--- src/rtl/freq_meter_pkg.sv ---
// Shared types and default constants for the frequency meter.
package freq_meter_pkg;

  // Measurement sequencer states.
  typedef enum logic [1:0] {
    IDLE    = 2'd0,
    MEASURE = 2'd1,
    REPORT  = 2'd2
  } fm_state_t;

  // One-second gate at a 100 MHz system clock, so results read in Hz.
  localparam int FM_GATE_1S = 100_000_000;
  localparam int FM_CNT_W   = 32;

endpackage

--- src/rtl/edge_sync_det.sv ---
// Synchronizes an asynchronous input into clk and flags its rising edges.
// The chain output and the prev flop are both flops, so rise is glitch-free.
module edge_sync_det #(
  parameter int SYNC_STAGES = 2
) (
  input  logic clk,
  input  logic rst,
  input  logic d,
  output logic rise
);

  logic [SYNC_STAGES-1:0] sync_r;
  logic                   prev_r;

  // Synchronizer chain plus one extra stage holding the previous sample.
  always_ff @(posedge clk) begin
    if (rst) begin
      sync_r <= {SYNC_STAGES{1'b0}};
      prev_r <= 1'b0;
    end else begin
      sync_r <= {sync_r[SYNC_STAGES-2:0], d};
      prev_r <= sync_r[SYNC_STAGES-1];
    end
  end

  assign rise = sync_r[SYNC_STAGES-1] & ~prev_r;

endmodule

--- src/rtl/freq_meter.sv ---
// Counts rising edges of an asynchronous input over a fixed window of
// GATE_CYCLES clk cycles and reports the raw count.
// Build option: define FREQ_METER_CONT_EN for back-to-back measurements
// while en is high; otherwise each measurement needs a start pulse.
module freq_meter
  import freq_meter_pkg::*;
#(
  parameter int GATE_CYCLES = FM_GATE_1S,
  parameter int CNT_W       = FM_CNT_W,
  parameter int SYNC_STAGES = 2
) (
  input  logic             clk,
  input  logic             rst,
  input  logic             en,
  input  logic             start,
  input  logic             sig_i,
  output logic [CNT_W-1:0] freq_o,
  output logic             valid_o,
  output logic             busy_o,
  output logic             ovf_o
);

  localparam int GATE_W = $clog2(GATE_CYCLES);

`ifdef FREQ_METER_CONT_EN
  localparam bit CONT_MODE = 1'b1;
`else
  localparam bit CONT_MODE = 1'b0;
`endif

  fm_state_t          state_r, state_nxt_s;
  logic [GATE_W-1:0]  gate_cnt_r, gate_nxt_s;
  logic [CNT_W-1:0]   edge_cnt_r, edge_nxt_s, edge_inc_s;
  logic               ovf_r, ovf_nxt_s, ovf_inc_s;
  logic               ovf_clr_s;
  logic               run_req_s;
  logic               rise_s;
  logic [CNT_W-1:0]   freq_r;
  logic               valid_r, busy_r, ovf_o_r;

  edge_sync_det #(.SYNC_STAGES(SYNC_STAGES)) u_sync (
    .clk  (clk),
    .rst  (rst),
    .d    (sig_i),
    .rise (rise_s)
  );

  // In continuous mode en alone launches a window; otherwise start is needed.
  assign run_req_s = CONT_MODE ? en : (start & en);

  // Saturating edge increment; a rise that cannot be counted marks overflow.
  always_comb begin
    edge_inc_s = edge_cnt_r;
    ovf_inc_s  = ovf_r;
    if (rise_s && (edge_cnt_r == {CNT_W{1'b1}})) begin
      ovf_inc_s = 1'b1;
    end else if (rise_s) begin
      edge_inc_s = edge_cnt_r + CNT_W'(1'b1);
    end else begin
      edge_inc_s = edge_cnt_r;
    end
  end

  // Next-state and counter update logic for the gate window sequencer.
  always_comb begin
    state_nxt_s = state_r;
    gate_nxt_s  = gate_cnt_r;
    edge_nxt_s  = edge_cnt_r;
    ovf_nxt_s   = ovf_r;
    ovf_clr_s   = 1'b0;
    case (state_r)
      IDLE: begin
        if (run_req_s) begin
          state_nxt_s = MEASURE;
          gate_nxt_s  = {GATE_W{1'b0}};
          edge_nxt_s  = {CNT_W{1'b0}};
          ovf_nxt_s   = 1'b0;
          ovf_clr_s   = 1'b1;
        end else begin
          state_nxt_s = IDLE;
        end
      end
      MEASURE: begin
        gate_nxt_s = gate_cnt_r + GATE_W'(1'b1);
        edge_nxt_s = edge_inc_s;
        ovf_nxt_s  = ovf_inc_s;
        if (!en) begin
          state_nxt_s = IDLE;
        end else if (gate_cnt_r == GATE_W'(GATE_CYCLES - 1)) begin
          state_nxt_s = REPORT;
        end else begin
          state_nxt_s = MEASURE;
        end
      end
      REPORT: begin
        if (CONT_MODE && en) begin
          state_nxt_s = MEASURE;
          gate_nxt_s  = {GATE_W{1'b0}};
          edge_nxt_s  = {CNT_W{1'b0}};
          ovf_nxt_s   = 1'b0;
        end else begin
          state_nxt_s = IDLE;
        end
      end
      default: begin
        state_nxt_s = IDLE;
      end
    endcase
  end

  // State, counters and registered outputs; results latch on entry to REPORT
  // so that valid_o, freq_o and ovf_o all change on the same edge.
  always_ff @(posedge clk) begin
    if (rst) begin
      state_r    <= IDLE;
      gate_cnt_r <= {GATE_W{1'b0}};
      edge_cnt_r <= {CNT_W{1'b0}};
      ovf_r      <= 1'b0;
      freq_r     <= {CNT_W{1'b0}};
      valid_r    <= 1'b0;
      busy_r     <= 1'b0;
      ovf_o_r    <= 1'b0;
    end else begin
      state_r    <= state_nxt_s;
      gate_cnt_r <= gate_nxt_s;
      edge_cnt_r <= edge_nxt_s;
      ovf_r      <= ovf_nxt_s;
      busy_r     <= (state_nxt_s == MEASURE);
      valid_r    <= (state_nxt_s == REPORT);
      if (state_nxt_s == REPORT) begin
        freq_r  <= edge_nxt_s;
        ovf_o_r <= ovf_nxt_s;
      end else if (ovf_clr_s) begin
        ovf_o_r <= 1'b0;
      end else begin
        ovf_o_r <= ovf_o_r;
      end
    end
  end

  assign freq_o  = freq_r;
  assign valid_o = valid_r;
  assign busy_o  = busy_r;
  assign ovf_o   = ovf_o_r;

endmodule

--- config.mk ---
export PLATFORM = ihp-sg13g2
export DESIGN_NAME = freq_meter
export DESIGN_NICKNAME = d
export VERILOG_FILES = /design/src/rtl/freq_meter_pkg.sv /design/src/rtl/edge_sync_det.sv /design/src/rtl/freq_meter.sv
export SDC_FILE = /design/constraint.sdc
export NUM_CORES = 1
export LEC_CHECK = 0
export BUFFER_PORTS_ARGS = -buffer_cell sg13g2_buf_4
export CORE_MARGIN = 20
export CORE_UTILIZATION = 63
export DETAILED_ROUTE_END_ITERATION = 12
export GPL_ROUTABILITY_DRIVEN = 1
export PLACE_DENSITY_LB_ADDON = 0.25
export SYNTH_ARGS = -nofsm -noshare
export SYNTH_HDL_FRONTEND = slang
export SYNTH_SLANG_ARGS = --single-unit
--- constraint.sdc ---
create_clock -name clk -period 3.4 [get_ports clk]
set_input_delay 0.68 -clock clk [delete_from_list [all_inputs] [get_ports clk]]
set_output_delay 0.68 -clock clk [all_outputs]
set_load 0.005 [all_outputs]
-- Word level (Yosys, flattened, before mapping)
Index checks and enable logic that the tools add are counted.
- $add $sub $neg: 2
- eq/ne operators: 6
- multiplexer cells: 17
- bitwise operators: 3
- reductions and logical operators: 5
- operator list (operator ; number):
    $mux 32 ; 3
    $pmux 32 s2 ; 1
    $pmux 27 s2 ; 1
    $add 32x1->32 const B ; 1
    $eq 32x32->1 const B ; 1
    $add 27x1->27 const B ; 1
    $eq 27x27->1 const B ; 1
    $mux 27 ; 1
    $mux 1 ; 7
    $eq 2x1->1 const B ; 2
    $mux 2 ; 2
    $pmux 2 s2 ; 1
    $reduce_bool 2->1 ; 2
    $and 1x1->1 ; 2
    $eq 2x2->1 const B ; 1
    $logic_not 2->1 ; 1
    $ne 2x2->1 const B ; 1
    $pmux 1 s2 ; 1
    $reduce_and 2->1 ; 1
    $logic_and 1x1->1 ; 1
    $not 1->1 ; 1
- register bits after elaboration: 100
- output and inout bits: 35
- word-level logic and storage cells: 43

-- Depth between registers and ports, before layout
- depth after elaboration: 6
- depth in mapped cells: 9
- depth with buffers taken out: 6

-- By module
From an unflattened synthesis, not the netlist that was laid out.
- cells, all modules: 617
- area, all modules: 9837.2 um2
- modules (own cells, without submodules) (module ; times used ; cells an instance ; area an instance (um2)):
    freq_meter ; 1 ; 609 ; 9639.4
    edge_sync_det ; 1 ; 8 ; 197.8

-- Worst setup path before layout
Ideal clock, no wire load.
- path type: input port to flip-flop
- start point: input start
- end point: register freq_r[25], in the netlist freq_o[25]
- library setup time: 0.119 ns
- arrival time: 1.529 ns
- path slack: 1.752 ns
- stages: 7
- buffers on the path: 1
- path through: a21oi_1 > or2_1 > buf_1 > nor4_2 > a21o_1 > nand3_1 > nor2b_1
- word-level cells in the longest chain between the ends: 4
- ends and longest elaborated chain (item ; RTL line ; RTL):
    start: declaration ; freq_meter.sv:15 ; input logic start,
    $and 1x1->1 * ; freq_meter.sv:49 ; assign run_req_s = CONT_MODE ? en : (start & en);
    $mux 1 ; freq_meter.sv:73 ; if (run_req_s) begin
    $pmux 2 s2 ; freq_meter.sv:71 ; case (state_r)
    $eq 2x2->1 ; freq_meter.sv:130 ; if (state_nxt_s == REPORT) begin
    end signal: assignment ; freq_meter.sv:119 ; freq_r <= {CNT_W{1'b0}};
    end signal: assignment ; freq_meter.sv:131 ; freq_r <= edge_nxt_s;
    end: declaration ; freq_meter.sv:38 ; logic [CNT_W-1:0] freq_r;
Mark *: on every way between the ends. The rest lies on a longest branch, timed or not.
A chain may end at the register's enable or synchronous reset.

-- Worst setup path in the final report
- start point: register gate_cnt_r[9]
- end point: register freq_r[21], in the netlist freq_o[21]
- word-level cells in the longest chain between the ends: 5
- ends and longest elaborated chain (item ; RTL line ; RTL):
    start: declaration ; freq_meter.sv:32 ; logic [GATE_W-1:0] gate_cnt_r, gate_nxt_s;
    start signal: assignment ; freq_meter.sv:116 ; gate_cnt_r <= {GATE_W{1'b0}};
    start signal: assignment ; freq_meter.sv:125 ; gate_cnt_r <= gate_nxt_s;
    $eq 27x27->1 ; freq_meter.sv:89 ; end else if (gate_cnt_r == GATE_W'(GATE_CYCLES - 1)) begin
    $mux 2 ; freq_meter.sv:89 ;
    $mux 2 ; freq_meter.sv:87 ; if (!en) begin
    $pmux 2 s2 ; freq_meter.sv:71 ;
    $eq 2x2->1 ; freq_meter.sv:130 ;
Every way passes these cells.

==> key figures <==
Global route
  • Total grt overflow: 0
  • GRT Util Overall: 9.81%
  • Pin count of the biggest net entering global routing: 17
  • Antenna violations before repair: 0
  • First-pass GRT wire length: 30400 um
  • Vias in the first global route: 4873

Clocking
  • Worst-Skew Late Latency: 0.34 ns
  • Post-CTS Setup Bufs: 0
  • Cts bufs inserted: 17
  • CTS H-Tree Depth: 4
  • Clock tree buffer depth: 2
  • CTS Sinks: 98
  • Clk pin slew, worst setup/hold paths: 0.04 ns
  • Post-CTS sizing: 0
  • Clock root buffer: buf_4
  • CTS tree: built
  • Hold_buf cts: 0

Worst setup path
  • Crit start category: register
  • Most common cell on crit path: buf_1
  • CP required: 3.61 ns
  • Worst path cell trace: or4_1 > nor4_1 > nand4_1 > nor2_1 > buf_1 > buf_1 > buf_1 > o21ai_1 > a21oi_1
  • Buf+Inv Stages, Crit Path: 3
  • Worst path slowest cell: nor2_1
  • CP Data Arrival Time: between 2 and 2.5 ns
  • Worst Path Max Fanout: 8
  • Slowest stage delay, CP: around 0.35 ns
  • Crit path max-delay family: simple AND/OR/NAND/NOR gates
  • Setup crit end kind: register
  • WS Path Type: register to register

STA
  • Setup violations, final: 0
  • Final Cycle Share: 62.5%
  • Final WS setup: 1.28 ns
  • Tmin final: between 2 and 2.5 ns
  • Relative slew slack: 80.9%
  • Final setup TNS: 0 ns
  • Setup Skew: a little over 0.004 ns
  • Pins over their fanout limit: 1
  • Fin. max-slew vios: 0
  • Final hold vios: 0
  • Actual slew at the worst max-slew pin: 0.478 ns
  • Fmax: 471 MHz
  • RSZ-0062 raised after global routing: no

Layout
  • Fillcell total: 644
  • Util after Layout: 75.4%
  • Non-filler cells, final: 790
  • Register Area: between 4000 and 5000 um2
  • Most frequent cells in the layout: dfrbpq_1 (98), tiehi (98), a21oi_1 (83), o21ai_1 (72), nor2_1 (69)
  • Layout Nets: 783
  • Ant. Diodes: 0
  • Area delta synth->final: 16.7%
  • Share of layout cells above drive strength 1: 8.23%
  • Area of the multi-input gates: around 4300 um2

Placement
  • Placer Congestion: 0.510
  • DP HPWL: 14700 um
  • I/O Buffers: 39
  • Placed Cells: 759
  • Pre-CTS setup slack: 1.29 ns

Floorplanning
  • Core outline area: 15000 um2
  • I/O pins: 40
  • Tap cells: 0
  • Die Span Y: approximately 160 um
  • Initial Utilization: around two thirds
  • Die W: 164 um
  • DIE AREA: about 27000 um2
  • # rows: 32

Job
  • Max-cap violation count: 0

Detailed routing
  • First-pass DRT Iterations: 4
  • Antenna viol nets, final: 0
  • Vias per cell: ~6.4
  • Vias: 5055
  • WL final: roughly 19000 um
  • DRC Markers: 0
  • DRT iter0 DRCs: 461
  • Routed Metal3 length: 7950 um
  • WL per Instance: 24.1 um
  • DRT Metal2 WL: 9810 um
  • Wire length on Metal4: 1230 um

Power and ir drop
  • Overall power: 0.00232 W
  • Power Density: 206 nW/um2
  • Peak supply drop: ~0.0048 V
  • P_leak: roughly 290 nW

Synth
  • Post-synthesis compound-gate area fraction: 16.2%
  • Yosys reg bits: 98
  • XOR/XNOR share of the synthesized area: 0%
  • Synthesized area per cell: 15.4 um2
  • Simple-gate share of the synthesized area: about 27%
  • Largest family of logic cells by synthesized area: simple AND/OR/NAND/NOR gates
  • Synthesized instance count: 630
  • Mux contribution to synthesized area: 0.937%
  • Yosys warns: 1
  • Post-Syn Area: 9690 um2
  • Distinct cell type count after synthesis: 33
  • Seq/Total Area, Yosys: 49.6%

Status
  • Failing checks: max-fanout violations
  • Status: complete, but fails checks

Worst hold path
  • Hold WC Path Type: register to register
==> state kept, by name, indices dropped and copies added (netlist names) <==
signal / flops
u_sync.sync_r: 2
state_r: 1
busy_o: 1
edge_cnt_r: 32
ovf_o: 1
ovf_r: 1
u_sync.prev_r: 1
freq_o: 32
gate_cnt_r: 27
==> cells by family after synthesis <==
kind of cell / count (synthesis)
mux: 5
buf+inv: 74
other cells: 1
compound gates: 167
simple gates: 285
flops: 98
==> synth_stat cells <==
| cell type | n | area, um2 |
|---|---|---|
| nand2_2 | 1 | 10.9 |
| nor2_2 | 1 | 10.9 |
| nor3_1 | 32 | 290 |
| nor2b_1 | 11 | 99.8 |
| and4_1 | 9 | 131 |
| and2_1 | 9 | 81.6 |
| buf_4 | 6 | 87.1 |
| buf_1 | 36 | 261 |
| or2_1 | 6 | 54.4 |
| or4_1 | 3 | 43.5 |
| nor4_1 | 21 | 229 |
| nor2_1 | 69 | 501 |
| a21oi_2 | 2 | 29.0 |
| a22oi_1 | 2 | 21.7 |
| nand2_1 | 38 | 276 |
| nand3b_1 | 4 | 50.8 |
| mux2_1 | 5 | 90.7 |
| nand2b_1 | 12 | 109 |
| o21ai_1 | 72 | 653 |
| nor4_2 | 3 | 65.3 |
| a21oi_1 | 83 | 753 |
| a21o_1 | 4 | 50.8 |
| a221oi_1 | 4 | 58.1 |
| nand4_1 | 18 | 196 |
| or3_1 | 5 | 63.5 |
| nand3_1 | 31 | 281 |
| inv_1 | 23 | 125 |
| nor3_2 | 2 | 32.7 |
| buf_2 | 8 | 72.6 |
| and3_1 | 10 | 127 |
| buf_8 | 1 | 23.6 |
| dfrbpq_1 | 98 | 4800 |
| tiehi | 1 | 7.26 |
==> layer usage <==
layer / GRT usage [%] / share of wire, % / up-vias
Metal5: 0 / 0.20 / -
Metal4: 0.445 / 6.4 / 6
Metal3: 14.5 / 42 / 262
Metal2: 25.6 / 52 / 2266
Metal1: - / - / 2521
==> power breakdown <==
part	switching, W	internal [W]
clock	0.000297	0.000368
sequential	0.00000314	0.00156
combinational	0.0000730	0.0000219
==> through the flow <==
stage | cell area, um2 | hold WS, ns
floorplan | 10400 | 0.246
global placement | 10800 | 0.249
detailed placement | 10800 | 0.263
CTS | 11300 | 0.274
global route | 11300 | 0.286
finish | 11300 | 0.273
==> path summary, 6_finish.rpt <==
check	start	end	slack (ns)	depth (start not counted)
min reg2reg	u_sync.sync_r[0]	u_sync.sync_r[1]	0.27	1
min	u_sync.sync_r[0]	u_sync.sync_r[1]	0.27	1
max	gate_cnt_r[9]	freq_o[21]	1.28	9
max reg2reg	gate_cnt_r[9]	freq_o[21]	1.28	9
==> area by class of cell <==
cell class,instances,area share [%]
clock buffers,17,3.47
multi-input cells,457,38.1
flip-flops and latches,98,42.5
repair buffers,83,7.84
tie cells,98,6.29
clock inverters,14,0.674
inverters,23,1.11
Note: power is estimated with default switching activity, not from simulation.
